<file path="config.mk">
export PLATFORM = asap7
export DESIGN_NAME = addsub_accumulator_flat
export DESIGN_NICKNAME = d
export VERILOG_FILES = /design/src/rtl/addsub_accumulator_if.sv /design/src/rtl/addsub_accumulator.sv /design/src/flat_wrapper.sv
export SDC_FILE = /design/constraint.sdc
export NUM_CORES = 1
export LEC_CHECK = 0
export BUFFER_PORTS_ARGS = -buffer_cell BUFx2_ASAP7_75t_R
export CAP_MARGIN = 0
export CORE_MARGIN = 1
export CORE_UTILIZATION = 49
export CORNER = TC
export CTS_CLUSTER_DIAMETER = 10
export DETAILED_ROUTE_END_ITERATION = 12
export HOLD_SLACK_MARGIN = 2.0
export PLACE_DENSITY = 0.79
export SKIP_CTS_REPAIR_TIMING = 1
export SLEW_MARGIN = 30
export SYNTH_ARGS = -nofsm -noshare
export SYNTH_HDL_FRONTEND = slang
export SYNTH_SLANG_ARGS = --single-unit
</file>
<file path="constraint.sdc">
# times in ps, capacitances in fF
create_clock -name clk -period 335 [get_ports clk]
set_input_delay 16.75 -clock clk [delete_from_list [all_inputs] [get_ports clk]]
set_output_delay 16.75 -clock clk [all_outputs]
set_load 5 [all_outputs]
</file>
<file path="src/rtl/addsub_accumulator_if.sv">
// Operation request / result handshake bundle for addsub_accumulator.
// master = requester and result consumer, slave = the accumulator.
interface addsub_accumulator_if #(
    parameter int N = 4
);
    logic         in_valid;
    logic         in_ready;
    logic [1:0]   in_op;
    logic [N-1:0] in_data;
    logic         sat_en;
    logic         out_valid;
    logic         out_ready;
    logic [N-1:0] acc;
    logic         flag_c;
    logic         flag_v;
    logic         flag_z;
    logic         flag_n;
    logic         ovf_sticky;

    modport master (
        output in_valid,
        output in_op,
        output in_data,
        output sat_en,
        output out_ready,
        input  in_ready,
        input  out_valid,
        input  acc,
        input  flag_c,
        input  flag_v,
        input  flag_z,
        input  flag_n,
        input  ovf_sticky
    );

    modport slave (
        input  in_valid,
        input  in_op,
        input  in_data,
        input  sat_en,
        input  out_ready,
        output in_ready,
        output out_valid,
        output acc,
        output flag_c,
        output flag_v,
        output flag_z,
        output flag_n,
        output ovf_sticky
    );
endinterface

</file>
<file path="src/rtl/addsub_accumulator.sv">
// N-bit add/subtract accumulator with saturation and status flags.
// One operation in flight; result held until the consumer accepts it.
module addsub_n #(
    parameter int N = 4
) (
    input  logic [N-1:0] x,
    input  logic [N-1:0] y,
    input  logic         add_n,
    output logic [N-1:0] z,
    output logic         c_out,
    output logic         v
);
    logic [N-1:0] y_eff;
    logic [N:0]   sum;

    assign y_eff = add_n ? ~y : y;
    assign sum   = {1'b0, x} + {1'b0, y_eff} + {{N{1'b0}}, add_n};
    assign z     = sum[N-1:0];
    assign c_out = sum[N];
    assign v     = (x[N-1] == y_eff[N-1]) && (sum[N-1] != x[N-1]);
endmodule

module addsub_accumulator #(
    parameter int N = 4
) (
    input logic                clk,
    input logic                rst,
    addsub_accumulator_if.slave bus
);
    typedef enum logic {
        IDLE,
        RESP
    } state_t;

    localparam logic [1:0] OP_LOAD = 2'b00;
    localparam logic [1:0] OP_ADD  = 2'b01;
    localparam logic [1:0] OP_SUB  = 2'b10;
    localparam logic [1:0] OP_CLR  = 2'b11;

    state_t state_q;
    state_t state_d;
    logic   ready;
    logic   valid;
    logic   accept;

    logic [N-1:0] acc_q, acc_d;
    logic         c_q, c_d;
    logic         v_q, v_d;
    logic         z_q, z_d;
    logic         n_q, n_d;
    logic         sticky_q, sticky_d;

    logic         is_load;
    logic         is_add;
    logic         is_sub;
    logic         is_clr;
    logic [N-1:0] sum;
    logic         c_raw;
    logic         v_raw;
    logic [N-1:0] sat_val;

    always_ff @(posedge clk) begin
        if (rst) begin
            state_q <= IDLE;
        end else begin
            state_q <= state_d;
        end
    end

    always_comb begin
        state_d = state_q;
        ready   = 1'b0;
        valid   = 1'b0;
        unique case (state_q)
            IDLE: begin
                ready = 1'b1;
                if (bus.in_valid) begin
                    state_d = RESP;
                end
            end
            RESP: begin
                valid = 1'b1;
                if (bus.out_ready) begin
                    state_d = IDLE;
                end
            end
        endcase
    end

    assign accept = ready && bus.in_valid;

    assign is_load = (bus.in_op == OP_LOAD);
    assign is_add  = (bus.in_op == OP_ADD);
    assign is_sub  = (bus.in_op == OP_SUB);
    assign is_clr  = (bus.in_op == OP_CLR);

    addsub_n #(
        .N(N)
    ) u_addsub (
        .x    (acc_q),
        .y    (bus.in_data),
        .add_n(is_sub),
        .z    (sum),
        .c_out(c_raw),
        .v    (v_raw)
    );

    // Overflow direction always follows the accumulator's sign
    assign sat_val = acc_q[N-1] ? {1'b1, {(N-1){1'b0}}}
                                : {1'b0, {(N-1){1'b1}}};

    always_comb begin
        acc_d    = acc_q;
        c_d      = c_q;
        v_d      = v_q;
        z_d      = z_q;
        n_d      = n_q;
        sticky_d = sticky_q;
        if (accept) begin
            unique case (1'b1)
                is_load: begin
                    acc_d = bus.in_data;
                    c_d   = 1'b0;
                    v_d   = 1'b0;
                end
                is_add, is_sub: begin
                    c_d   = c_raw;
                    v_d   = v_raw;
                    acc_d = (bus.sat_en && v_raw) ? sat_val : sum;
                    if (v_raw) begin
                        sticky_d = 1'b1;
                    end
                end
                is_clr: begin
                    acc_d    = '0;
                    c_d      = 1'b0;
                    v_d      = 1'b0;
                    sticky_d = 1'b0;
                end
            endcase
            z_d = (acc_d == '0);
            n_d = acc_d[N-1];
        end
    end

    always_ff @(posedge clk) begin
        if (rst) begin
            acc_q    <= '0;
            c_q      <= 1'b0;
            v_q      <= 1'b0;
            z_q      <= 1'b0;
            n_q      <= 1'b0;
            sticky_q <= 1'b0;
        end else begin
            acc_q    <= acc_d;
            c_q      <= c_d;
            v_q      <= v_d;
            z_q      <= z_d;
            n_q      <= n_d;
            sticky_q <= sticky_d;
        end
    end

    assign bus.in_ready   = ready;
    assign bus.out_valid  = valid;
    assign bus.acc        = acc_q;
    assign bus.flag_c     = c_q;
    assign bus.flag_v     = v_q;
    assign bus.flag_z     = z_q;
    assign bus.flag_n     = n_q;
    assign bus.ovf_sticky = sticky_q;
endmodule

</file>
<file path="src/flat_wrapper.sv">
// flat-port wrapper written by rule: the top's interface ports become plain ports
module addsub_accumulator_flat 
#(
    parameter int N = 4
)
  (clk, rst, bus_in_valid, bus_in_op, bus_in_data, bus_sat_en, bus_out_ready, bus_in_ready, bus_out_valid, bus_acc, bus_flag_c, bus_flag_v, bus_flag_z, bus_flag_n, bus_ovf_sticky);
  addsub_accumulator_if #(.N(N)) bus_i ();
  input logic clk;
  input logic rst;
  input wire logic [$bits(bus_i.in_valid)-1:0] bus_in_valid;
  input wire logic [$bits(bus_i.in_op)-1:0] bus_in_op;
  input wire logic [$bits(bus_i.in_data)-1:0] bus_in_data;
  input wire logic [$bits(bus_i.sat_en)-1:0] bus_sat_en;
  input wire logic [$bits(bus_i.out_ready)-1:0] bus_out_ready;
  output wire logic [$bits(bus_i.in_ready)-1:0] bus_in_ready;
  output wire logic [$bits(bus_i.out_valid)-1:0] bus_out_valid;
  output wire logic [$bits(bus_i.acc)-1:0] bus_acc;
  output wire logic [$bits(bus_i.flag_c)-1:0] bus_flag_c;
  output wire logic [$bits(bus_i.flag_v)-1:0] bus_flag_v;
  output wire logic [$bits(bus_i.flag_z)-1:0] bus_flag_z;
  output wire logic [$bits(bus_i.flag_n)-1:0] bus_flag_n;
  output wire logic [$bits(bus_i.ovf_sticky)-1:0] bus_ovf_sticky;
  assign bus_i.in_valid = bus_in_valid;
  assign bus_i.in_op = bus_in_op;
  assign bus_i.in_data = bus_in_data;
  assign bus_i.sat_en = bus_sat_en;
  assign bus_i.out_ready = bus_out_ready;
  assign bus_in_ready = bus_i.in_ready;
  assign bus_out_valid = bus_i.out_valid;
  assign bus_acc = bus_i.acc;
  assign bus_flag_c = bus_i.flag_c;
  assign bus_flag_v = bus_i.flag_v;
  assign bus_flag_z = bus_i.flag_z;
  assign bus_flag_n = bus_i.flag_n;
  assign bus_ovf_sticky = bus_i.ovf_sticky;
  addsub_accumulator #(.N(N)) u_core (.clk(clk), .rst(rst), .bus(bus_i));
endmodule
</file>
Word level (Yosys, flattened, before mapping)
Index checks and enable logic that the tools add are counted.
{"block": "op_classes", "addsub": 2, "eq_ne": 6, "muxes": 14, "bitwise": 2, "n_reduce_logical": 9}
{"cell": "$mux W4", "count": 4}
{"cell": "$pmux W4 S3", "count": 1}
{"cell": "$pmux W1 S2", "count": 4}
{"cell": "$add A4 B4 Y5", "count": 1}
{"cell": "$add A5 B1 Y5", "count": 1}
{"cell": "$mux W1", "count": 5}
{"cell": "$eq A2 B2 Y1 const B", "count": 2}
{"cell": "$logic_not A4 Y1", "count": 1}
{"cell": "$not A4 Y4", "count": 1}
{"cell": "$reduce_or A2 Y1", "count": 2}
{"cell": "$logic_and A1 B1 Y1", "count": 3}
{"cell": "$reduce_and A3 Y1", "count": 1}
{"cell": "$eq A2 B1 Y1 const B", "count": 1}
{"cell": "$logic_not A2 Y1", "count": 1}
{"cell": "$ne A2 B2 Y1 const B", "count": 1}
{"cell": "$reduce_bool A2 Y1", "count": 1}
{"cell": "$eq A1 B1 Y1", "count": 1}
{"cell": "$ne A1 B1 Y1", "count": 1}
{"cell": "$not A1 Y1", "count": 1}
{"block": "word_totals", "regBits": 10, "input_bits": 11, "word_cells": 40}

Longest topological paths before layout
Gate-level depths: netlist of run 1.
{"block": "depth", "word_depth": 11, "mapped_depth": 9}

Hierarchy
A second synthesis of run 1 with hierarchy kept.
{"block": "unflattened", "hier_cells": 98, "hier_area_um2": 11.547}
{"module": "addsub_accumulator", "instances": 1, "cells_per_inst": 60, "area_per_inst_um2": 7.159, "seq_area_each_um2": 2.624}
{"module": "addsub_n", "instances": 1, "cells_per_inst": 38, "area_per_inst_um2": 4.389, "seq_area_each_um2": 0.000}

Least setup slack after synthesis of run 1
No wires, ideal clock.
{"block": "synth_path", "path_kind": "reg2reg", "start": "register u_core.acc_q[1] (netlist: u_core.bus.acc[1])", "end": "register u_core.z_q (netlist: u_core.bus.flag_z)", "arrival_ps": 316.4, "slack_ps": -1.1, "path_stages_with_launch": 10, "path_buffers": 0, "synth_period_minus_slack_ps": 336.1, "path_cell_list": "DFFHQNx1 INVx1 MAJx2 NOR2x1 OR2x2 OA211x2 OAI22x1 AO22x2 AND5x1 AO31x2"}
{"block": "synth_between", "elab_chain_len": 9}
{"item": "from (decl)", "line": "addsub_accumulator.sv:46", "text": "logic [N-1:0] acc_q, acc_d;"}
{"item": "from (signal assigned)", "line": "addsub_accumulator.sv:148", "text": "acc_q <= '0;"}
{"item": "from (signal assigned)", "line": "addsub_accumulator.sv:155", "text": "acc_q <= acc_d;"}
{"item": "$add A4 B4 Y5 (*)", "line": "addsub_accumulator.sv:17", "text": "assign sum = {1'b0, x} + {1'b0, y_eff} + {{N{1'b0}}, add_n};"}
{"item": "$add A5 B1 Y5 (*)", "line": "addsub_accumulator.sv:17"}
{"item": "$ne A1 B1 Y1", "line": "addsub_accumulator.sv:20", "text": "assign v = (x[N-1] == y_eff[N-1]) && (sum[N-1] != x[N-1]);"}
{"item": "$logic_and A1 B1 Y1", "line": "addsub_accumulator.sv:20"}
{"item": "$logic_and A1 B1 Y1", "line": "addsub_accumulator.sv:129", "text": "acc_d = (bus.sat_en && v_raw) ? sat_val : sum;"}
{"item": "$mux W4 (*)", "line": "addsub_accumulator.sv:129"}
{"item": "$pmux W4 S3 (*)", "line": "addsub_accumulator.sv:120", "text": "unique case (1'b1)"}
{"item": "$mux W4 (*)", "line": "addsub_accumulator.sv:119", "text": "if (accept) begin"}
{"item": "$logic_not A4 Y1 (*)", "line": "addsub_accumulator.sv:141", "text": "z_d = (acc_d == '0);"}
{"item": "to (signal assigned)", "line": "addsub_accumulator.sv:158", "text": "z_q <= z_d;"}
{"item": "to (decl)", "line": "addsub_accumulator.sv:49", "text": "logic z_q, z_d;"}
Mark *: on every way between the ends. The rest lies on a longest branch, timed or not. The select of a mux whose other input is x is not followed.
A chain may end at the register's enable or synchronous reset.

Final worst setup path of run 1
{"block": "layout_path", "start": "register u_core.acc_q[0] (netlist: u_core.bus.acc[0])", "end": "register u_core.z_q (netlist: u_core.bus.flag_z)"}
The elaborated chain is that of the path after synthesis.

==> results of run 1 <==
## state kept, by name, summed over array words and instances (netlist names)
register and cells:
u_core.state_q 1, u_core.bus.ovf_sticky 1, u_core.bus.flag_c 1, u_core.bus.flag_v 1, u_core.bus.acc 4, u_core.bus.flag_z 1
## stage by stage
step	util [%]	hold WS, ps
final	63.3	6.02
after global routing	63.3	6.09
after CTS	62.7	-1.78
after detailed placement	61.5	43.6
after global placement	61.5	43.8
after floorplan	-	32.4
## worst max-delay path, cell delays in order (launching register included)
cell      delay [ps]
DFFHQNx1          66
AO21x1            28
AND4x1            17
OR3x1             32
OR2x2             27
OA211x2           36
OAI22x1           19
AO22x2            26
AND5x1            42
AO31x2            22
## cell usage after synthesis
cell / instances / area (sq um)
INVx1: 12 / 0.525
DFFHQNx1: 9 / 2.62
AND2x2: 7 / 0.612
AO21x1: 7 / 0.612
OR3x1: 7 / 0.612
AND3x1: 6 / 0.525
NOR2x1: 6 / 0.525
XNOR2x2: 6 / 0.962
NAND2x1: 5 / 0.437
AOI211x1: 4 / 0.700
OA21x2: 4 / 0.408
BUFx2: 3 / 0.219
OA211x2: 3 / 0.350
OAI21x1: 3 / 0.350
XOR2x2: 3 / 0.481
AND4x1: 2 / 0.204
AOI21x1: 2 / 0.233
INVx2: 2 / 0.117
MAJx2: 2 / 0.262
OR2x2: 2 / 0.175
AND2x4: 1 / 0.146
AND5x1: 1 / 0.117
AO221x1: 1 / 0.146
AO22x2: 1 / 0.146
AO31x2: 1 / 0.233
AO32x1: 1 / 0.117
BUFx6f: 1 / 0.146
FAx1: 1 / 0.204
OAI22x1: 1 / 0.146
XNOR2x1: 1 / 0.175
## area by class of cell
class / instances / share of cell area [%]
Clock buffer: 4 / 1.89
Inverter: 14 / 4.25
Multi-Input combinational cell: 78 / 57.5
Sequential cell: 9 / 17.0
Tap cell: 36 / 6.79
Timing Repair Buffer: 26 / 12.6
## kinds of logic after synthesis
group,count (synthesis)
compound gates,28
xor+xnor,10
buf+inv,18
flops,9
fa+ha+maj,3
simple gates,37
## power by group
part	switching [mW]	total [mW]	internal, mW
sequential	0.00342	0.0390	0.0356
combinational	0.0301	0.0597	0.0296
clock	0.0113	0.0234	0.0121
total	0.0448	0.122	0.0772
## metal layers
layer,track usage [%],vias up,wire length [um]
M1,-,408,-
M2,12.5,505,85
M7,0,-,0
M6,0,0,0
M5,2.22,0,11
M3,13.5,51,126
M4,1.92,18,16
## how the worst min path moves through the flow
stage | slack, ps | cells after the start | to
finish | 6 | 3 | u_core.state_q
floorplan | 32 | 2 | u_core.bus.flag_v
detailed placement | 44 | 2 | u_core.bus.flag_v
global route | 6 | 3 | u_core.state_q
CTS | -2 | 2 | u_core.bus.flag_v
global placement | 44 | 2 | u_core.bus.flag_v
==> reports/results.ini, run 1 <==
[routing]
ant_nets = 0
drt-total-wl_um = 240
vias = 982
vias_per_cell = 5.88
first_iter_violations = 27
dr.pass1.iters = 3
avgRoutedWirePerCell_um = 1.44
drc = 0

[cells_and_area]
area_growth_pct = 23.5
multi_input_area_sq_um = 8.88
nFillCells = 148
regArea_sq_um = 2.62
final_cell_area_sq_um = 15.5
fin_cells = 167
layout_commonest_cell = BUFx2
diodes = 0
final_cell_mix = 26 x BUFx2, 11 x INVx1, 9 x DFFHQNx1
fin_nets = 144
drive_above_1_share_pct = 48.1

[hold_path]
hold_start = bus_out_ready
holdCritPathClass = input port to flop

[clocking]
cts_root_buf = BUFx2
cts_tree = done
clk_latency_ps = 39
clock-sinks = 9
cts_made_buffers = 3
cts.clk_slew.worst_paths_ps = 19
cts_max_path_buffers = 2
htreeDepth = 1

[setup_path]
cp-start-kind = flop
criticalPathCategory = flop to flop
setup.worst_path.start = u_core.bus.acc[0]
endpoint_kind = flop
required_ps = 363
cp.arrival_ps = 356
r2r-start = u_core.bus.acc[0]
endpoint = u_core.bus.flag_z
crit_fanout = 4
r2r_slack_ps = 7
rr_endpoint = u_core.bus.flag_z
r2r_cells = 9

[power_and_ir_drop]
total_power_mw = 0.122
vdd_drop_max_v = 0.00333
power.density_nw_per_um2 = 7900
p_leak_nw = 12.2

[timing]
fmax_ghz = 3.05
finalMaxSlewViolations = 0
maxSlewHeadroom_pct = 78.0
setup_tns_ps = 0
clock_skew_ps = 2.53
setup_ws_ps = 6.88
period_needed_ps = 328
worst_pin_slew_ps = 70.3
finalHoldViolations = 0
rsz0062_at_grt = no
post-route-period-util_pct = 97.9
setup_viol = 0

[grt]
grt_pass1_vias = 944
grt_usage_pct = 6.23
grt_max_degree = 9
grt_overflow_total = 0
grt_pass1_wl_um = 400

[synthesis]
synth_comb_area_leader = compound AO/OA/AOI/OAI gates
syn_area_per_cell_sq_um = 0.119
yosys.area_share.simple_pct = 26.8
ys_seq_area_share_pct = 21.0
synthCells = 105
ys_warn_count = 1
synth_nets = 117
netlist-cell-type-count = 30
netlist_area_sq_um = 12.5
synth_compound_area_share_pct = 27.5
synth_xor_area_share_pct = 12.9
synthAdderAreaFrac_pct = 3.73
ys_seq_elements = 9

[placed_design]
place.gp.congestion = 0.478
dp.final_hpwl_um = 198
place_ws_ps = -1.59
dp.cells = 161
port_buffers = 21
place_area_sq_um = 15.0

[run_status]
outcome = complete, no violations

[flow_run]
max-cap-violations = 0

[floorplan]
dieWidth_um = 7.05
row_count = 18
core_area_sq_um = 24.4
start_util_pct = 51.3
pin_count = 22
fp.dieH_um = 7.05
die_area_sq_um = 49.7

Note: power is estimated with default switching activity, not from simulation.
==> inputs of run 2 (changes only) <==
--- a/config.mk
+++ b/config.mk
@@ -8,12 +8,12 @@
 export BUFFER_PORTS_ARGS = -buffer_cell BUFx2_ASAP7_75t_R
 export CAP_MARGIN = 0
 export CORE_MARGIN = 1
-export CORE_UTILIZATION = 49
+export CORE_UTILIZATION = 54
 export CORNER = TC
 export CTS_CLUSTER_DIAMETER = 10
 export DETAILED_ROUTE_END_ITERATION = 12
 export HOLD_SLACK_MARGIN = 2.0
-export PLACE_DENSITY = 0.79
+export PLACE_DENSITY = 0.82
 export SKIP_CTS_REPAIR_TIMING = 1
 export SLEW_MARGIN = 30
 export SYNTH_ARGS = -nofsm -noshare
==> constraint.sdc (replaced) <==
# times in ps, capacitances in fF
create_clock -name clk -period 370 [get_ports clk]
set_input_delay 18.5 -clock clk [delete_from_list [all_inputs] [get_ports clk]]
set_output_delay 18.5 -clock clk [all_outputs]
set_load 5 [all_outputs]
==> reports/results.ini, run 2 (same netlist as run 1, synthesis figures left out) <==
[setup_path]
criticalPathCategory = flop to flop
cp.arrival_ps = 369  ; +13 ps
cp-start-kind = flop
crit_fanout = 4  ; unchanged
required_ps = 398  ; +35 ps
endpoint_kind = flop

[power_and_ir_drop]
vdd_drop_max_v = 0.00265  ; -20%
power.density_nw_per_um2 = 7170  ; -9.3%
p_leak_nw = 11.7  ; -4.3%

[clocking]
cts_max_path_buffers = 2  ; unchanged
cts_root_buf = BUFx2
cts_tree = done
cts_made_buffers = 3  ; unchanged
clk_latency_ps = 39  ; about the same
htreeDepth = 1  ; unchanged
cts.clk_slew.worst_paths_ps = 17  ; about the same
clock-sinks = 9  ; unchanged

[floorplan]
pin_count = 22  ; unchanged
row_count = 17  ; -1
core_area_sq_um = 21.8  ; -11%
fp.dieH_um = 6.81  ; -3.4%
dieWidth_um = 6.81  ; -3.4%
die_area_sq_um = 46.4  ; -6.7%
start_util_pct = 57.4  ; +6.1 points

[timing]
setup_viol = 0  ; unchanged
period_needed_ps = 341  ; +12.6 ps
post-route-period-util_pct = 92.1  ; -5.8 points
maxSlewHeadroom_pct = 78.1  ; +0.089 points
setup_tns_ps = 0  ; unchanged
fmax_ghz = 2.93  ; -3.7%
worst_pin_slew_ps = 70.0  ; -0.286 ps
clock_skew_ps = 2.40  ; -0.135 ps
setup_ws_ps = 29.2  ; +22.4 ps
finalMaxSlewViolations = 0  ; unchanged
finalHoldViolations = 0  ; unchanged
holdWs_ps = 8.65  ; +2.63 ps
rsz0062_at_grt = no

[cells_and_area]
fin_nets = 140  ; -2.8%
drive_above_1_share_pct = 45.7  ; -2.4 points
layout_commonest_cell = BUFx2
area_growth_pct = 20.2
final_cell_area_sq_um = 15.0  ; -2.7%
diodes = 0  ; unchanged
largest_reg_flops = 4  ; unchanged
fin_cells = 161  ; -3.6%
final_cell_mix = 26 x BUFx2, 12 x INVx1, 9 x DFFHQNx1

[placed_design]
place_area_sq_um = 14.7  ; -2.2%
dp.cells = 156  ; -3.1%
place.gp.congestion = 0.480  ; +0.48%
port_buffers = 21  ; unchanged
place_ws_ps = 28.2  ; +29.8 ps
dp.final_hpwl_um = 203  ; +2.5%

[grt]
grt_pass1_wl_um = 391  ; -2.3%
grt_pass1_vias = 952  ; +0.85%
grt_overflow_total = 0  ; unchanged
grt_max_degree = 10  ; +1
grt_usage_pct = 6.92  ; +0.69 points

[flow_run]
max-cap-violations = 0  ; unchanged

[routing]
ant_nets = 0  ; unchanged
vias_per_cell = 5.93  ; +0.87%
vias = 955  ; -2.7%
drt-total-wl_um = 239  ; -0.42%
avgRoutedWirePerCell_um = 1.48  ; +3.3%
drc = 0  ; unchanged
first_iter_violations = 3  ; -89%
dr.pass1.iters = 3  ; unchanged

[hold_path]
holdCritPathClass = input port to flop

[run_status]
outcome = complete, no violations

-- run 2: per-layer routing --
metal / vias up / wire (um) / GRT usage, %
M1: 400 / - / -
M2: 493 / 82 / 13.5
M3: 47 / 125 / 15.1
M4: 15 / 21 / 2.86
M5: 0 / 10 / 1.95
M6: 0 / 0 / 0
M7: - / 0 / 0
-- run 2: worst max-delay path: stages (launching register included) --
cell	delay (ps)
DFFHQNx1	66
AO21x1	30
AND4x1	18
OR3x1	34
OR2x2	29
OA211x2	37
OAI22x1	21
AO22x2	32
AND5x1	40
AO31x2	22
-- run 2: final cells by class --
type	instances	area (sq um)
multi-input combinational	78	8.88
fill	140	6.78
sequential	9	2.62
timing repair buffer	22	1.60
tap	34	0.991
inverter	14	0.642
clock buffer	4	0.292
-- run 2: path summary, 6_finish.rpt --
path | startpoint | to | slack, ps | cells past startpoint
max reg2reg | u_core.bus.acc[0] | u_core.bus.flag_z | 29 | 9
max | u_core.bus.acc[0] | u_core.bus.flag_z | 29 | 9
min | bus_out_ready | u_core.state_q | 9 | 3
min reg2reg | u_core.bus.ovf_sticky | u_core.bus.ovf_sticky | 60 | 1
-- run 2: metrics by stage --
stage / total power [mW] / util (%)
after global routing: 0.111 / 68.9
after floorplan: 0.0786 / -
after global placement: 0.0868 / 67.2
after CTS: 0.108 / 68.6
after detailed placement: 0.0874 / 67.2
final: 0.108 / 68.9
-- run 2: where the power goes --
part | switching, mW | internal (mW)
Combinational | 0.0269 | 0.0246
Sequential | 0.00301 | 0.0322
Clock | 0.0101 | 0.0109
Total | 0.0399 | 0.0678
==> inputs of run 3 (changes only) <==
--- a/config.mk
+++ b/config.mk
@@ -7,8 +7,10 @@
 export LEC_CHECK = 0
 export BUFFER_PORTS_ARGS = -buffer_cell BUFx2_ASAP7_75t_R
 export CAP_MARGIN = 0
+export CELL_PAD_IN_SITES_DETAIL_PLACEMENT = 1
+export CELL_PAD_IN_SITES_GLOBAL_PLACEMENT = 1
 export CORE_MARGIN = 1
-export CORE_UTILIZATION = 54
+export CORE_UTILIZATION = 41
 export CORNER = TC
 export CTS_CLUSTER_DIAMETER = 10
 export DETAILED_ROUTE_END_ITERATION = 12
==> reports/results.ini, run 3 (same netlist as run 1, synthesis figures left out) <==
[timing]
fmax_ghz = 2.96  ; +0.79%
post-route-period-util_pct = 91.4  ; -0.73 points
clock_skew_ps = 2.21  ; -0.187 ps
finalHoldViolations = 0  ; unchanged
rsz0062_at_grt = no
setup_viol = 0  ; unchanged
finalMaxSlewViolations = 0  ; unchanged
worst_pin_slew_ps = 68.5  ; -1.47 ps
setup_tns_ps = 0  ; unchanged
maxSlewHeadroom_pct = 78.6  ; +0.46 points
period_needed_ps = 338  ; -2.68 ps

[cells_and_area]
fin_util_pct = 51.6  ; -17 points
drive_above_1_share_pct = 45.7  ; unchanged
diodes = 0  ; unchanged
final_cell_area_sq_um = 15.2  ; +1.2%
largest_reg_flops = 4  ; unchanged
area_growth_pct = 21.6
fin_nets = 140  ; unchanged
nFillCells = 236  ; +69%
final_cell_mix = 26 x BUFx2, 12 x INVx1, 9 x DFFHQNx1
layout_commonest_cell = BUFx2

[floorplan]
core_area_sq_um = 29.5  ; +35%
row_count = 20  ; +3
pin_count = 22  ; unchanged
fp.dieH_um = 7.52  ; +10%
die_area_sq_um = 56.6  ; +22%
start_util_pct = 42.5  ; -15 points
dieWidth_um = 7.52  ; +10%

[routing]
avgRoutedWirePerCell_um = 1.49  ; about the same
drt-total-wl_um = 248  ; +3.8%
vias_per_cell = 5.78  ; -2.6%
first_iter_violations = 27  ; +24
drc = 0  ; unchanged
dr.pass1.iters = 2  ; -1
vias = 965  ; +1.0%
ant_nets = 0  ; unchanged

[clocking]
cts.clk_slew.worst_paths_ps = 19  ; about the same
clock-sinks = 9  ; unchanged
clk_latency_ps = 39  ; about the same
cts_root_buf = BUFx2
cts_tree = done
cts_made_buffers = 3  ; unchanged
cts_max_path_buffers = 2  ; unchanged
htreeDepth = 1  ; unchanged

[placed_design]
dp.final_hpwl_um = 203  ; +0.25%
port_buffers = 21  ; unchanged
place.gp.congestion = 0.471  ; -1.8%
place_area_sq_um = 14.8  ; +1.2%

[setup_path]
setup.worst_path.start = u_core.bus.acc[0]
criticalPathCategory = flop to flop
cp.arrival_ps = 366  ; -3 ps
endpoint_kind = flop
cp-start-kind = flop
crit_fanout = 4  ; unchanged
r2r-start = u_core.bus.acc[0]
required_ps = 398  ; about the same

[run_status]
outcome = complete, no violations

[grt]
grt_pass1_wl_um = 423  ; +8.2%
grt_pass1_vias = 947  ; -0.53%
grt_max_degree = 10  ; unchanged
grt_overflow_total = 0  ; unchanged
grt_usage_pct = 5.79  ; -1.1 points

[power_and_ir_drop]
p_leak_nw = 11.7  ; unchanged
power.density_nw_per_um2 = 7080  ; -1.2%
vdd_drop_max_v = 0.00269  ; +1.6%
total_power_mw = 0.108  ; about the same

[hold_path]
holdCritPathClass = input port to flop
hold_start = bus_out_ready

[flow_run]
max-cap-violations = 0  ; unchanged

==> run 3: cell counts in the layout (fill, tap and decap cells not counted) <==
No cell type changed its count.
==> run 3: path summary, 6_finish.rpt <==
check	end	slack, ps	cells after the start
min	u_core.state_q	8	3
min reg2reg	u_core.bus.ovf_sticky	58	1
max reg2reg	u_core.bus.flag_z	32	9
max	u_core.bus.flag_z	32	9
==> run 3: layout make-up <==
type                    count  area (sq um)  share of cell area (%)
inverters                  14         0.642                    4.22
multi-input cells          78          8.88                    58.4
flip-flops and latches      9          2.62                    17.3
repair buffers             22          1.60                    10.5
clock buffers               4         0.292                    1.92
well taps                  40          1.17                    7.67
==> run 3: metrics by stage <==
step / instances / hold WS, ps / worst slack, ps
floorplan: 105 / 34.1 / 33.9
global placement: 162 / 45.3 / 33.1
detailed placement: 162 / 46.0 / 29.3
CTS: 166 / 0.607 / 31.8
global route: 167 / 4.29 / 23.5
finish: 167 / 7.59 / 31.9
==> run 3: report_power, final <==
group	internal (mW)	total [mW]	switching, mW
Clock	0.0109	0.0212	0.0103
Combinational	0.0246	0.0512	0.0266
Sequential	0.0322	0.0352	0.00299
Total	0.0678	0.108	0.0399
==> run 3: worst max-delay path: stages, from the launching register on <==
cell      delay (ps)
DFFHQNx1          67
AO21x1            30
AND4x1            17
OR3x1             34
OR2x2             28
OA211x2           36
OAI22x1           20
AO22x2            30
AND5x1            40
AO31x2            22
==> run 3: routing by layer <==
layer	wire length [um]	GRT usage, %
M5	15	3.82
M6	0	0
M7	0	0
M2	100	12.1
M4	16	1.37
M3	115	11.2
